`src/rtl/calib_seq_pkg.sv`:
```
// -----------------------------------------------------------------------------
// calib_seq_pkg
// Shared definitions for the calibration run sequencer:
//   - default widths and timeout for calib_seq
//   - FSM state encoding
//   - helpers to replicate and majority-vote the (optionally triplicated)
//     FSM state register
// -----------------------------------------------------------------------------
package calib_seq_pkg;

    // Default configuration widths and CAL_GTRG wait timeout (clocks).
    localparam int CNT_W_DEF = 8;
    localparam int GAP_W_DEF = 16;
    localparam int TMO_DEF   = 255;

    // The timeout counter is always 8 bits wide; TMO must fit in it.
    localparam int TMO_W = 8;

    // FSM state encoding.
    localparam int ST_W = 3;

    typedef enum logic [ST_W-1:0] {
        ST_IDLE   = 3'd0,
        ST_FIRE   = 3'd1,
        ST_WAIT   = 3'd2,
        ST_GAP    = 3'd3,
        ST_FINISH = 3'd4
    } state_t;

    // Three copies of the state, used as the FSM register.
    typedef logic [3*ST_W-1:0] state_rep_t;

    // Write the same next state into all three copies.
    function automatic state_rep_t rep3(input state_t s);
        return {s, s, s};
    endfunction

    // Bitwise 2-of-3 majority across the three copies.
    function automatic state_t vote3(input state_rep_t rep);
        logic [ST_W-1:0] a;
        logic [ST_W-1:0] b;
        logic [ST_W-1:0] c;
        a = rep[ST_W-1:0];
        b = rep[2*ST_W-1:ST_W];
        c = rep[3*ST_W-1:2*ST_W];
        return state_t'((a & b) | (a & c) | (b & c));
    endfunction

endpackage

```
`src/rtl/calib_seq_dncnt.sv`:
```
// -----------------------------------------------------------------------------
// calib_seq_dncnt
// Loadable down-counter with zero flag. Load has priority over decrement;
// decrementing stops at zero.
// Ports:
//   i_clk       clock, rising edge
//   i_rst_n     asynchronous active-low reset (count -> 0)
//   i_load      load i_load_val on the next edge
//   i_dec       decrement on the next edge (ignored while loading or at zero)
//   i_load_val  value to load
//   o_zero      count is zero
// -----------------------------------------------------------------------------
module calib_seq_dncnt #(
    parameter int W = 8
) (
    input  logic         i_clk,
    input  logic         i_rst_n,
    input  logic         i_load,
    input  logic         i_dec,
    input  logic [W-1:0] i_load_val,
    output logic         o_zero
);

    logic [W-1:0] r_cnt;

    // NOTE: sequential state is assigned with <= so every register samples
    // the pre-edge values of its neighbours, whatever the statement order.
    always_ff @(posedge i_clk or negedge i_rst_n) begin
        if (!i_rst_n) begin
            r_cnt <= '0;
        end else if (i_load) begin
            r_cnt <= i_load_val;
        end else if (i_dec && (r_cnt != '0)) begin
            r_cnt <= r_cnt - W'(1);
        end
    end

    assign o_zero = (r_cnt == '0);

endmodule

```
`src/rtl/calib_seq.sv`:
```
// -----------------------------------------------------------------------------
// calib_seq
// Calibration run sequencer (CLKCMS domain). On a rising edge of START while
// idle it issues NPULSE single-cycle strobes on CCBINJ (MODE=0) or CCBPLS
// (MODE=1). After each strobe it waits for the delayed CAL_GTRG return or a
// timeout of TMO+1 clocks, then waits max(GAP,1) clocks before the next
// strobe. ABORT ends an active run early.
// Ports:
//   i_clkcms       40 MHz CMS clock, rising edge
//   i_rst_n        asynchronous active-low reset
//   i_start        level; rising edge starts a run when idle
//   i_abort        level; ends an active run
//   i_mode         0 = inject (CCBINJ), 1 = pulse (CCBPLS)
//   i_npulse       strobes per run; 0 = empty run
//   i_gap          clocks from CAL_GTRG return to next strobe; 0 acts as 1
//   i_cal_gtrg     delayed calibration L1A return
//   o_ccbinj       single-cycle inject request
//   o_ccbpls       single-cycle pulse request
//   o_busy         high from run start through the DONE cycle
//   o_done         single-cycle end-of-run strobe
//   o_timeout_err  sticky timeout flag, cleared at next run start
//   o_ndone        strobes issued in the current/last run
// -----------------------------------------------------------------------------
module calib_seq
    import calib_seq_pkg::*;
#(
    parameter int CNT_W = CNT_W_DEF,
    parameter int GAP_W = GAP_W_DEF,
    parameter int TMO   = TMO_DEF,
    parameter bit TMR   = 1'b0
) (
    input  logic             i_clkcms,
    input  logic             i_rst_n,
    input  logic             i_start,
    input  logic             i_abort,
    input  logic             i_mode,
    input  logic [CNT_W-1:0] i_npulse,
    input  logic [GAP_W-1:0] i_gap,
    input  logic             i_cal_gtrg,
    output logic             o_ccbinj,
    output logic             o_ccbpls,
    output logic             o_busy,
    output logic             o_done,
    output logic             o_timeout_err,
    output logic [CNT_W-1:0] o_ndone
);

    localparam logic [TMO_W-1:0] TMO_LD = TMO_W'(TMO);

    // FSM state (one or three copies) and its effective value.
    state_rep_t       r_state_rep;
    state_t           w_state;

    // START edge detect.
    logic             r_start_q;
    logic             w_start_le;

    // Run configuration latched at start.
    logic             r_mode;
    logic [CNT_W-1:0] r_npulse;
    logic [GAP_W-1:0] r_gap;

    // Registered outputs.
    logic             r_ccbinj;
    logic             r_ccbpls;
    logic             r_busy;
    logic             r_done;
    logic             r_tmo_err;
    logic [CNT_W-1:0] r_ndone;

    // Counter control and status.
    logic             w_tmo_zero;
    logic             w_gap_zero;
    logic             w_last;
    logic             w_wait_exit;
    logic [GAP_W-1:0] w_gap_ld_val;

    // With TMR the three copies are voted; otherwise only copy 0 is used and
    // the other two are left for synthesis to remove.
    assign w_state    = TMR ? vote3(r_state_rep) : state_t'(r_state_rep[ST_W-1:0]);

    assign w_start_le = i_start & ~r_start_q;

    // All requested strobes issued (NDONE already counts the current one).
    assign w_last     = (r_ndone == r_npulse);

    // WAIT ends on a return or on timeout, unless ABORT takes precedence.
    assign w_wait_exit = (w_state == ST_WAIT) && !i_abort && (i_cal_gtrg || w_tmo_zero);

    // The gap counter is loaded with max(GAP,1)-1 and GAP exits on zero, so
    // GAP lasts exactly max(GAP,1) cycles.
    assign w_gap_ld_val = (r_gap == '0) ? '0 : (r_gap - GAP_W'(1));

    // Timeout counter: loaded in FIRE so WAIT sees TMO..0, i.e. TMO+1 cycles.
    calib_seq_dncnt #(
        .W (TMO_W)
    ) u_tmo_cnt (
        .i_clk      (i_clkcms),
        .i_rst_n    (i_rst_n),
        .i_load     (w_state == ST_FIRE),
        .i_dec      (w_state == ST_WAIT),
        .i_load_val (TMO_LD),
        .o_zero     (w_tmo_zero)
    );

    // Gap counter: loaded on the WAIT -> GAP transition.
    calib_seq_dncnt #(
        .W (GAP_W)
    ) u_gap_cnt (
        .i_clk      (i_clkcms),
        .i_rst_n    (i_rst_n),
        .i_load     (w_wait_exit && !w_last),
        .i_dec      (w_state == ST_GAP),
        .i_load_val (w_gap_ld_val),
        .o_zero     (w_gap_zero)
    );

    always_ff @(posedge i_clkcms or negedge i_rst_n) begin
        if (!i_rst_n) begin
            r_state_rep <= rep3(ST_IDLE);
            // Resetting to 1 means START held high across reset release is
            // not seen as a rising edge.
            r_start_q   <= 1'b1;
            r_mode      <= 1'b0;
            r_npulse    <= '0;
            r_gap       <= '0;
            r_ccbinj    <= 1'b0;
            r_ccbpls    <= 1'b0;
            r_busy      <= 1'b0;
            r_done      <= 1'b0;
            r_tmo_err   <= 1'b0;
            r_ndone     <= '0;
        end else begin
            r_start_q <= i_start;

            // Single-cycle outputs default low.
            r_ccbinj  <= 1'b0;
            r_ccbpls  <= 1'b0;
            r_done    <= 1'b0;

            // BUSY drops after the DONE cycle; a start accepted in that same
            // cycle (below) keeps it high.
            if (r_done) begin
                r_busy <= 1'b0;
            end

            case (w_state)
                ST_IDLE: begin
                    if (w_start_le) begin
                        r_mode    <= i_mode;
                        r_npulse  <= i_npulse;
                        r_gap     <= i_gap;
                        r_ndone   <= '0;
                        r_tmo_err <= 1'b0;
                        r_busy    <= 1'b1;
                        r_state_rep <= (i_npulse != '0) ? rep3(ST_FIRE) : rep3(ST_FINISH);
                    end
                end

                ST_FIRE: begin
                    // The strobe is committed once FIRE is entered; ABORT only
                    // cuts the run short after it.
                    r_ndone  <= r_ndone + CNT_W'(1);
                    r_ccbinj <= ~r_mode;
                    r_ccbpls <= r_mode;
                    r_state_rep <= i_abort ? rep3(ST_FINISH) : rep3(ST_WAIT);
                end

                ST_WAIT: begin
                    if (i_abort) begin
                        r_state_rep <= rep3(ST_FINISH);
                    end else if (w_wait_exit) begin
                        // A return in the last timeout cycle is not an error.
                        if (!i_cal_gtrg) begin
                            r_tmo_err <= 1'b1;
                        end
                        r_state_rep <= w_last ? rep3(ST_FINISH) : rep3(ST_GAP);
                    end
                end

                ST_GAP: begin
                    if (i_abort) begin
                        r_state_rep <= rep3(ST_FINISH);
                    end else if (w_gap_zero) begin
                        r_state_rep <= rep3(ST_FIRE);
                    end
                end

                ST_FINISH: begin
                    r_done      <= 1'b1;
                    r_state_rep <= rep3(ST_IDLE);
                end

                default: begin
                    r_state_rep <= rep3(ST_IDLE);
                end
            endcase
        end
    end

    assign o_ccbinj      = r_ccbinj;
    assign o_ccbpls      = r_ccbpls;
    assign o_busy        = r_busy;
    assign o_done        = r_done;
    assign o_timeout_err = r_tmo_err;
    assign o_ndone       = r_ndone;

endmodule

```
`config.mk`:
```
export PLATFORM = asap7
export DESIGN_NAME = calib_seq
export DESIGN_NICKNAME = d
export VERILOG_FILES = /design/src/rtl/calib_seq_pkg.sv /design/src/rtl/calib_seq_dncnt.sv /design/src/rtl/calib_seq.sv
export SDC_FILE = /design/constraint.sdc
export NUM_CORES = 1
export LEC_CHECK = 0
export ABC_AREA = 1
export BUFFER_PORTS_ARGS = -buffer_cell BUFx3_ASAP7_75t_R
export CORE_MARGIN = 1
export CORE_UTILIZATION = 35
export CORNER = BC
export CTS_BUF_LIST = BUFx8_ASAP7_75t_R
export DETAILED_ROUTE_END_ITERATION = 8
export GPL_ROUTABILITY_DRIVEN = 0
export GPL_TIMING_DRIVEN = 0
export PLACE_DENSITY = 0.51
export SYNTH_ARGS = -nofsm -noshare
export SYNTH_HDL_FRONTEND = slang
export SYNTH_SLANG_ARGS = --single-unit
```
`constraint.sdc`:
```
# times in ps, capacitances in fF
create_clock -name i_clkcms -period 570 [get_ports i_clkcms]
set_clock_uncertainty 10 [all_clocks]
set_input_delay 28.5 -clock i_clkcms [delete_from_list [all_inputs] [get_ports i_clkcms]]
set_output_delay 28.5 -clock i_clkcms [all_outputs]
set_load 0.5 [all_outputs]
```
==> results by group, run 1 <==
Outcome
  • Status: finished, violations left
  • Failing checks: hold timing

Logic synthesis
  • Post-synthesis cell area: between 60 and 70 sq um
  • Post-synthesis register bit count: 66
  • Syn_area_per_cell: ~0.13 sq um
  • Post-Synthesis Cells: roughly 470
  • Yosys cell types: 31
  • Sequential-to-total area share from yosys stat: between 30% and 40%
  • Synth warn: 1

Routing
  • Drt pass-1 iters: 3
  • Post-route DRC: 0
  • Total wire length: roughly 1.2 mm
  • Via count: between 4000 and 5000
  • Vias/cell: approximately 6
  • Routed Antenna Nets: 0
  • WL per Instance: 1.70 microns
  • DRT iter0 DRCs: 77

Power
  • Clock power frac: between 10 and 15%
  • Leakage: ~40 nW
  • Sw frac: between 40% and 50%
  • Net switching power: approximately 0.00044 W
  • Cell Pwr Density: 13400 nW/um^2
  • Comb pwr share: a little over half
  • Pint: roughly 0.0006 W
  • Sequential Power Share: around a third
  • Worst VDD drop: roughly 2800 uV

Timing
  • Relative slew margins: between 30% and 40%
  • Tmin final: ~240 ps
  • Max Fclk: between 4000 and 5000 MHz
  • Setup violations, final: 0
  • Setup TNS: 0 ps
  • Hold Slack: -13.6 ps
  • Tcrit/Tclk final: 42.9%
  • Worst-margin pin slew: between 200 and 250 ps
  • Final hold viol count: 9
  • RSZ-0062 raised after global routing: no
  • Final Slew Violations: 0

Clock tree
  • Post-CTS Setup Inserts: 0
  • H-tree Lvls: 3
  • Hold buffer count at cts: 33
  • Number of CTS-inserted buffers: 9
  • Post-CTS Resized: 0
  • CTS tree: done
  • Worst-path clk slew: around 12 ps
  • Clk buf depth: 2
  • Root buf cell: BUFx8
  • Worst skew pair latency: roughly 41 ps
  • CTS sink count: 66

Placement
  • Final HPWL DP: approximately 950 microns
  • Dpl cells: about 680
  • PortBufs: 42
  • DP Area: 72.6 sq um

Hold path
  • Min-delay worst type: in -> async

Setup path
  • Worst Path Required: around 600 ps
  • Critical R2R Launch: u_gap_cnt.r_cnt[0]$_DFFE_PN0P_
  • Capture point of the worst reg-to-reg path: u_gap_cnt.r_cnt[4]$_DFFE_PN0P_
  • Worst setup EP type: register
  • Critical path class: reg -> reg
  • Arrival @ worst endpoint: around 270 ps
  • Crit path from: u_gap_cnt.r_cnt[0]$_DFFE_PN0P_
  • Reg2reg path depth: 8
  • FF-to-FF setup slack: ~330 ps
  • Startpoint types: register
  • CP max FO: 10

Cells and area
  • Final Instance Area: 77.3 sq um
  • Antenna diode count: 0
  • Cell Count, Final, Fillers Out: between 700 and 800
  • Area Overhead vs Synth: 22.3%
  • Layout cell share with drive strength beyond 1: 25.9%
  • Nets@finish: 655

Global route
  • GRT Total Usage: 6.60%
  • Vias in the first global route: roughly 4000
  • Maximum number of pins on one net before global-route repair: between 60 and 70
  • GRT overflow: 0
  • Global-route wire length before repair: 2.03 mm

Die
  • Die width: between 15 and 20 microns
  • Die Span Y: roughly 15 microns
  • Die area: 238 sq um
  • Core area: 177 sq um
  • Row cnt: 49
  • Initial core utilization: a little over a third
  • IO Pins: 43

Job
  • Maxcap violations: 0
==> through the flow <==
stage	util [%]	power, W	worst slack (ps)
finish	43.6	0.00104	325
global route	43.6	0.00108	316
CTS	43.6	0.00105	325
detailed placement	41.0	0.000884	326
global placement	41.0	0.000879	326
floorplan	-	0.000811	349
==> synthesized netlist by cell type, drive strengths merged <==
library cell	instances	area, sq um
XNOR2	10	1.60
AOI21	32	3.73
XOR2	18	2.89
OR4	7	0.714
OAI21	18	2.10
NOR3	4	0.642
AND2	13	1.14
DFFASRHQN	66	25.0
TIEHI	1	0.0437
OR2	1	0.0875
AOI211	2	0.350
BUF	13	1.06
NAND3	6	0.962
AND3	27	2.38
AND4	3	0.306
OR3	3	0.262
OR5	1	0.117
NAND2	77	6.91
AO32	5	0.583
INV	60	2.76
AO21	40	3.50
OA21	7	0.714
OAI22	1	0.146
NOR2	57	5.22
==> worst max-delay path, stage by stage (launching register included) <==
cell	delay, ps
DFFASRHQNx1	58
NAND2x2	22
NOR2x2	16
NAND2x2	20
NOR2x2	14
AOI21x1	23
AOI21x1	38
NAND2x1	22
OAI21x1	10
==> cell type report <==
class | instances | area, sq um
buffer | 13 | 1.06
clock buffer | 11 | 1.92
clock inverter | 4 | 0.233
fill | 917 | 99.9
inverter | 60 | 2.76
multi-input combinational | 332 | 34.4
sequential | 66 | 25.0
tap | 98 | 2.86
tie | 66 | 2.89
timing repair buffer | 77 | 6.23
==> layer usage <==
metal | GRT usage (%) | up-vias | wire, microns
M7 | 0 | - | 0
M6 | 0 | 0 | 0
M5 | 1.93 | 0 | 30
M4 | 1.86 | 29 | 65
M3 | 12.4 | 144 | 581
M2 | 16.1 | 2430 | 557
M1 | - | 1765 | -
==> sequential cells by signal (all words and copies together), names as in the netlist <==
signal and flops:
o_done 1, u_tmo_cnt.r_cnt 8, r_gap 16, o_busy 1
r_start_q 1, o_ccbpls 1, o_timeout_err 1, r_npulse 8
u_gap_cnt.r_cnt 16, o_ndone 8, r_state_rep 3, r_mode 1
o_ccbinj 1
==> cell families (layout without fill, tap and decap cells) <==
kind of cell	count (synthesis)	count (layout)	synth area share, %
flops	66	66	39.6
other cells	1	66	0.0692
xor+xnor	28	28	7.10
buf+inv	73	165	6.04
simple gates	199	199	29.6
compound gates	105	105	17.6
==> worst max-delay path by stage <==
stage                                                 to  slack (ps)  cells after the start
after detailed placement  u_gap_cnt.r_cnt[4]$_DFFE_PN0P_         326                      8
final                     u_gap_cnt.r_cnt[4]$_DFFE_PN0P_         325                      8
after global placement    u_gap_cnt.r_cnt[3]$_DFFE_PN0P_         326                      8
after CTS                 u_gap_cnt.r_cnt[4]$_DFFE_PN0P_         325                      8
after floorplan           u_gap_cnt.r_cnt[8]$_DFFE_PN0P_         349                      9
after global routing      u_gap_cnt.r_cnt[1]$_DFFE_PN0P_         316                      8
==> power by group through the flow <==
stage	Combinational [W]	Clock, W	Sequential [W]
floorplan	0.000475	0	0.000336
global placement	0.000535	0	0.000344
detailed placement	0.000539	0	0.000345
CTS	0.000545	0.000158	0.000342
global route	0.000571	0.000164	0.000347
finish	0.000541	0.000155	0.000341
==> placed cells by master, fill, tap and decap left out, types with 3 or more instances in the layout <==
cell / instances
NAND2x1: 74
DFFASRHQNx1: 66
TIEHIx1: 66
INVx1: 59
NOR2x1: 53
BUFx3: 45
BUFx2: 44
AO21x1: 40
AOI21x1: 32
AND3x1: 26
OAI21x1: 18
XOR2x2: 18
AND2x2: 13
BUFx8: 11
XNOR2x2: 10
OR4x1: 7
OA21x2: 7
NAND3x1: 6
AO32x1: 5
NOR2x2: 4
NOR3x1: 4
OR3x1: 3
NAND2x2: 3
AND4x1: 3
No activity file was read; power rests on OpenSTA's default activity.
==> inputs of run 2 (changes only) <==
Settings changed: ABC_AREA 1 to 0.
Clock period 570 ps to 250 ps, I/O delays scaled along.
==> results by group, run 2 <==
Setup path
  • Worst setup EP type: register
  • CP max FO: 9 (-1)
  • Arrival @ worst endpoint: 254 ps (-16 ps)
  • Startpoint types: register
  • Capture point of the worst reg-to-reg path: u_gap_cnt.r_cnt[12]$_DFFE_PN0P_
  • Critical path class: reg -> reg
  • Crit path from: u_gap_cnt.r_cnt[2]$_DFFE_PN0P_
  • Critical R2R Launch: u_gap_cnt.r_cnt[2]$_DFFE_PN0P_
  • CP endpoint: u_gap_cnt.r_cnt[12]$_DFFE_PN0P_
  • FF-to-FF setup slack: 12 ps (-314 ps)
  • Worst Path Required: 266 ps (-330 ps)
  • Reg2reg path depth: 6 (-2)

Logic synthesis
  • Yosys cell types: 40 (+29%)
  • Post-synth top area share: 44.2% (+4.7 points)
  • Post-Synthesis Cells: 377 (-20%)
  • Top post-synthesis cells by area: DFFASRHQNx1 (44%), XNOR2x2 (6.5%), AO21x1 (6.5%)
  • Most frequent cell after synthesis: DFFASRHQNx1
  • Syn_area_per_cell: 0.150 sq um (+12%)
  • FFs w/ async S/R, synth: 100% (unchanged)
  • Area leader, netlist: DFFASRHQNx1
  • Post-synthesis cell area: 56.6 sq um (-11%)
  • Sequential-to-total area share from yosys stat: 44.2% (+4.7 points)
  • Synth warn: 1 (unchanged)
  • Post-synthesis register bit count: 66 (unchanged)
  • Post-synth top flop: DFFASRHQNx1
  • Commonest cells post-synth: DFFASRHQNx1 (66), AO21x1 (42), NOR2x1 (40)

Die
  • Core area: 157 sq um (-11%)
  • Die area: 216 sq um (-9.2%)
  • Die width: 14.7 microns (-4.7%)
  • Die Span Y: 14.7 microns (-4.7%)
  • Row cnt: 46 (-6.1%)
  • Initial core utilization: 36.0% (+0.35 points)
  • IO Pins: 43 (unchanged)

Clock tree
  • CTS sink count: 66 (unchanged)
  • Number of CTS-inserted buffers: 9 (unchanged)
  • Clk buf depth: 2 (unchanged)
  • H-tree Lvls: 3 (unchanged)
  • Worst skew pair latency: 40 ps (about the same)
  • Root buf cell: BUFx8
  • Post-CTS Setup Inserts: 0 (unchanged)
  • Worst-path clk slew: 11 ps (about the same)
  • CTS tree: done

Cells and area
  • Commonest cells after routing, fill and taps aside: BUFx2 (90), DFFASRHQNx1 (66), TIEHIx1 (66)
  • Leading cell type in the layout, fill and taps excluded: BUFx2
  • Area Overhead vs Synth: 30.7%
  • Nets@finish: 607 (-7.3%)
  • Layout cell share with drive strength beyond 1: 41.5% (+16 points)
  • Largest registers: r_gap (16), u_gap_cnt.r_cnt (16)
  • Antenna diode count: 0 (unchanged)
  • Fin util: 47.1% (+3.4 points)

Power
  • Pint: 0.00141 W (+130%)
  • Sw frac: 34.9% (-7.1 points)
  • Sequential Power Share: 35.7% (+2.8 points)
  • Total power: 0.00216 W (+110%)
  • Worst VDD drop: 5320 uV (+92%)
  • Clock power frac: 16.3% (+1.4 points)
  • Net switching power: 0.000754 W (+73%)
  • Comb pwr share: 48.0% (-4.2 points)
  • Cell Pwr Density: 29200 nW/um^2 (+120%)
  • Leakage: 39.1 nW (-2.5%)

Timing
  • PnR worst setup slack: 11.6 ps (-314 ps)
  • Hold Slack: -2.03 ps (+11.5 ps)
  • Setup TNS: 0 ps (unchanged)
  • Worst-margin pin slew: 160 ps (-47.7 ps)
  • Tmin final: 238 ps (-6.26 ps)
  • Final hold viol count: 2 (-7)
  • Max Fclk: 4190 MHz (+2.6%)
  • Relative slew margins: 50.1% (+15 points)
  • Tcrit/Tclk final: 95.4% (+52 points)
  • Final Slew Violations: 0 (unchanged)
  • Setup violations, final: 0 (unchanged)
  • RSZ-0062 raised after global routing: no

Placement
  • Pre-CTS setup slack: 14.4 ps (-311 ps)
  • PortBufs: 42 (unchanged)
  • Final HPWL DP: 806 microns (-15%)

Routing
  • Via count: 4154 (-4.9%)
  • DRT iter0 DRCs: 111 (+44%)
  • Post-route DRC: 0 (unchanged)
  • Total wire length: 1.14 mm (-7.6%)
  • Routed Antenna Nets: 0 (unchanged)
  • Vias/cell: 6.17 (+2.7%)
  • Drt pass-1 iters: 3 (unchanged)
  • WL per Instance: 1.70 microns (-0.20%)

Outcome
  • Failing checks: hold timing
  • Status: finished, violations left

Global route
  • Vias in the first global route: 4032 (-1.9%)
  • Maximum number of pins on one net before global-route repair: 67 (unchanged)
  • GRT overflow: 0 (unchanged)
  • Global-route wire length before repair: 1.90 mm (-6.1%)
  • GRT Total Usage: 6.95% (+0.35 points)

Job
  • Maxcap violations: 0 (unchanged)

Hold path
  • Min-delay worst type: in -> async
[run 2: changes by cell type in the layout (fill, tap and decap cells not counted), sizes merged, moves of 11 or more]
cell and delta:
BUF +52, NAND2 -62, XNOR2 +13, INV -27
AOI21 -25, OAI21 -15, AND4 +13, XOR2 -11
NOR2 -16
[run 2: metal layers]
layer / part of all wire [%] / routed length [microns] / vias to the layer above / global-route usage (%)
M1: - / - / 1643 / -
M3: 47 / 535 / 145 / 13.0
M4: 5.7 / 65 / 37 / 2.01
M7: 0 / 0 / - / 0
M2: 44 / 499 / 2329 / 16.4
M5: 3.6 / 41 / 0 / 2.70
M6: 0 / 0 / 0 / 0
[run 2: critical path, cell delays in order, from the launching register on]
cell         delay (ps)
DFFASRHQNx1          54
AND5x2               43
AND4x2               39
OR2x2                19
BUFx6f               15
AND2x2               18
AO221x2              24
[run 2: what timing repair did]
item / CTS / global route
endpoints found under the hold margin: 95 / 0
hold buffers: 82 / 0
resized for setup: 0 / 0
[run 2: how the worst min path moves through the flow]
stage	slack, ps	to	cells after the start
5_1_grt	3	r_state_rep[2]$_DFFE_PN0P_	4
4_1_cts	2	r_state_rep[2]$_DFFE_PN0P_	4
2_1_floorplan	-23	r_start_q$_DFF_PN1_	0
3_5_place_dp	4	r_start_q$_DFF_PN1_	1
3_3_place_gp	4	r_start_q$_DFF_PN1_	1
6_report	-2	o_ndone[1]$_DFFE_PN0P_	2
[run 2: power groups by stage]
stage / Combinational (W) / Clock [W] / Sequential (W)
2_1_floorplan: 0.000806 / 0 / 0.000756
3_3_place_gp: 0.000922 / 0 / 0.000780
3_5_place_dp: 0.000926 / 0 / 0.000781
4_1_cts: 0.00104 / 0.000357 / 0.000774
5_1_grt: 0.00109 / 0.000372 / 0.000786
6_report: 0.00104 / 0.000351 / 0.000772
[run 2: area by class of cell]
type / instances / area [sq um]
clock buffers: 11 / 1.92
repair buffers: 124 / 9.65
multi-input cells: 259 / 28.2
well taps: 92 / 2.68
fillers: 881 / 83.0
tie cells: 66 / 2.89
clock inverters: 4 / 0.233
plain buffers: 18 / 1.84
inverters: 33 / 1.44
flip-flops and latches: 66 / 25.0
[run 2: stage by stage]
stage	cells	instance area, sq um	hold slack (ps)
final	673	73.9	-2.03
after CTS	673	73.9	1.63
after floorplan	442	59.4	-23.3
after global routing	673	73.9	3.06
after global placement	576	65.8	4.45
after detailed placement	576	65.8	4.44
[run 2: cell families (layout without fill, tap and decap cells)]
kind of cell           count (synthesis)  count (layout)  share of synthesized area, %
AND/OR/NAND/NOR                      145             145                          24.9
flip-flops                            66              66                          44.2
other                                  1              66                        0.0773
buffers and inverters                 51             190                          5.80
AO/OA/AOI/OAI                         84              84                          16.5
XOR/XNOR                              30              30                          8.51
==> inputs of run 3 (changes only) <==
Settings changed: ABC_AREA 0 to 1, PLACE_DENSITY 0.51 to 0.5, SYNTH_HIERARCHICAL from default to 1, SYNTH_MINIMUM_KEEP_SIZE from default to 0.
==> results by group, run 3 <==
Timing
  • Hold Slack: -0.939 ps (+1.09 ps)
  • Final hold viol count: 1 (-1)
  • Setup TNS: 0 ps (unchanged)
  • Max Fclk: 4150 MHz (-0.96%)
  • Tmin final: 241 ps (+2.31 ps)
  • Tcrit/Tclk final: 96.3% (+0.92 points)
  • Relative slew margins: 42.9% (-7.2 points)
  • RSZ-0062 raised after global routing: no
  • Worst-margin pin slew: 183 ps (+23.0 ps)
  • Final Slew Violations: 0 (unchanged)
  • Setup violations, final: 0 (unchanged)

Cells and area
  • Nets@finish: 780 (+29%)
  • Fin util: 45.4% (-1.7 points)
  • Final Instance Area: 90.2 sq um (+22%)
  • Largest registers: r_gap (16), u_gap_cnt/r_cnt (16)
  • Antenna diode count: 0 (unchanged)
  • Commonest cells after routing, fill and taps aside: BUFx2 (86), TIEHIx1 (74), DFFASRHQNx1 (66)
  • Area Overhead vs Synth: 28.1%
  • Layout cell share with drive strength beyond 1: 37.1% (-4.4 points)
  • Leading cell type in the layout, fill and taps excluded: BUFx2

Routing
  • Post-route DRC: 0 (unchanged)
  • Drt pass-1 iters: 3 (unchanged)
  • Via count: 4919 (+18%)
  • Vias/cell: 5.73 (-7.2%)
  • WL per Instance: 1.60 microns (-5.9%)
  • Total wire length: 1.37 mm (+20%)
  • DRT iter0 DRCs: 64 (-42%)
  • Routed Antenna Nets: 0 (unchanged)

Setup path
  • Startpoint types: register
  • Critical path class: reg -> reg
  • Reg2reg path depth: 9 (+3)
  • CP max FO: 10 (+1)
  • Arrival @ worst endpoint: 258 ps (+4 ps)
  • Worst Path Required: 267 ps (about the same)
  • Critical R2R Launch: u_gap_cnt/r_cnt[1]$_DFFE_PN0P_
  • Worst setup EP type: register
  • FF-to-FF setup slack: 9 ps (-2 ps)
  • Capture point of the worst reg-to-reg path: u_gap_cnt/r_cnt[1]$_DFFE_PN0P_
  • Crit path from: u_gap_cnt/r_cnt[1]$_DFFE_PN0P_

Logic synthesis
  • Post-synthesis cell area: 70.4 sq um (+24%)
  • Area leader, netlist: DFFASRHQNx1
  • Commonest cells post-synth: DFFASRHQNx1 (66), NOR2x1 (64), INVx1 (63)
  • Post-synth top area share: 35.6% (-8.7 points)
  • Post-Synthesis Cells: 526 (+40%)
  • Sequential-to-total area share from yosys stat: 35.6% (-8.7 points)
  • Yosys cell types: 36 (-10%)
  • Most frequent cell after synthesis: DFFASRHQNx1
  • Synth warn: 34 (+33)
  • Post-synth top flop: DFFASRHQNx1
  • Post-synthesis register bit count: 66 (unchanged)
  • Top post-synthesis cells by area: DFFASRHQNx1 (36%), NOR2x1 (8.0%), NAND2x1 (6.8%)
  • Syn_area_per_cell: 0.134 sq um (-11%)
  • FFs w/ async S/R, synth: 100% (unchanged)

Global route
  • GRT overflow: 0 (unchanged)
  • Maximum number of pins on one net before global-route repair: 67 (unchanged)
  • Vias in the first global route: 4928 (+22%)
  • Global-route wire length before repair: 2.28 mm (+20%)
  • GRT Total Usage: 6.70% (-0.25 points)

Power
  • Comb pwr share: 63.5% (+16 points)
  • Pint: 0.00175 W (+24%)
  • Sw frac: 43.5% (+8.6 points)
  • Leakage: 50.6 nW (+29%)
  • Cell Pwr Density: 34300 nW/um^2 (+17%)
  • Worst VDD drop: 6050 uV (+14%)
  • Net switching power: 0.00135 W (+79%)
  • Clock power frac: 11.4% (-4.9 points)
  • Sequential Power Share: 25.1% (-11 points)

Clock tree
  • Number of CTS-inserted buffers: 9 (unchanged)
  • H-tree Lvls: 3 (unchanged)
  • Worst skew pair latency: 42 ps (+2 ps)
  • Clk buf depth: 2 (unchanged)
  • CTS tree: done
  • Worst-path clk slew: 11 ps (about the same)
  • Root buf cell: BUFx8
  • CTS sink count: 66 (unchanged)

Die
  • Die width: 16.2 microns (+10%)
  • Row cnt: 52 (+13%)
  • Core area: 199 sq um (+27%)
  • Die Span Y: 16.2 microns (+10%)
  • Die area: 262 sq um (+21%)
  • IO Pins: 43 (unchanged)
  • Initial core utilization: 35.4% (-0.61 points)

Placement
  • Final HPWL DP: 1.02 mm (+26%)
  • DP Area: 80.3 sq um (+22%)
  • PortBufs: 42 (unchanged)

Hold path
  • Min-delay worst type: in -> async

Outcome
  • Status: finished, violations left
  • Failing checks: hold timing

Job
  • Maxcap violations: 0 (unchanged)
-- run 3: worst max-delay path: stages (launching register included) --
cell	delay [ps]
DFFASRHQNx1	57
NAND2x1	20
NOR2x2	21
NAND2x2	21
OAI21x1	10
BUFx6f	20
NAND2x2	23
BUFx12f	21
NAND2x2	7
OAI21x1	5
-- run 3: power groups by stage --
stage | clock [W] | sequential, W | combinational [W]
floorplan | 0 | 0.000779 | 0.00160
finish | 0.000352 | 0.000777 | 0.00197
global route | 0.000373 | 0.000790 | 0.00206
global placement | 0 | 0.000801 | 0.00177
detailed placement | 0 | 0.000804 | 0.00178
CTS | 0.000361 | 0.000787 | 0.00195
-- run 3: repair_timing --
item,CTS,global route
pin swaps,4,3
hold buffers,83,0
endpoints found under the setup margin,16,14
gates resized for setup,2,1
hold endpoints to repair,67,0
setup buffers,10,7
-- run 3: through the flow --
| stage | std cells | total power [W] | setup slack [ps] |
|---|---|---|---|
| final | 859 | 0.00309 | 9.25 |
| after global routing | 859 | 0.00322 | 0.394 |
| after CTS | 852 | 0.00309 | 0.339 |
| after detailed placement | 743 | 0.00258 | -27.0 |
| after global placement | 743 | 0.00257 | -26.5 |
| after floorplan | 597 | 0.00238 | -0.502 |
-- run 3: final cells by class --
type | instances | area, sq um
Fill cell | 1062 | 108
Multi-Input combinational cell | 371 | 39.8
Sequential cell | 66 | 25.0
Timing Repair Buffer | 142 | 11.2
Tie cell | 74 | 3.24
Inverter | 67 | 3.08
Tap cell | 104 | 3.03
Buffer | 19 | 2.67
Clock buffer | 10 | 1.75
Clock inverter | 6 | 0.408
-- run 3: metal layers --
layer	GRT usage [%]	routed length, microns	vias up
M7	0	0	-
M2	14.4	553	2709
M6	0	0	0
M4	1.78	58	32
M1	-	-	2045
M3	14.5	730	133
M5	1.71	29	0
-- run 3: worst max path at each step --
stage / endpoint / cells past startpoint
after floorplan: u_gap_cnt/r_cnt[1]$_DFFE_PN0P_ / 12
after global placement: u_gap_cnt/r_cnt[12]$_DFFE_PN0P_ / 11
after detailed placement: u_gap_cnt/r_cnt[12]$_DFFE_PN0P_ / 11
after CTS: u_gap_cnt/r_cnt[12]$_DFFE_PN0P_ / 10
after global routing: u_gap_cnt/r_cnt[1]$_DFFE_PN0P_ / 12
final: u_gap_cnt/r_cnt[1]$_DFFE_PN0P_ / 9
-- run 3: cell families after synthesis --
family | synth area share [%]
buf+inv | 7.92
flops | 35.6
other cells | 0.186
xor+xnor | 5.70
simple gates | 31.6
compound gates | 19.0
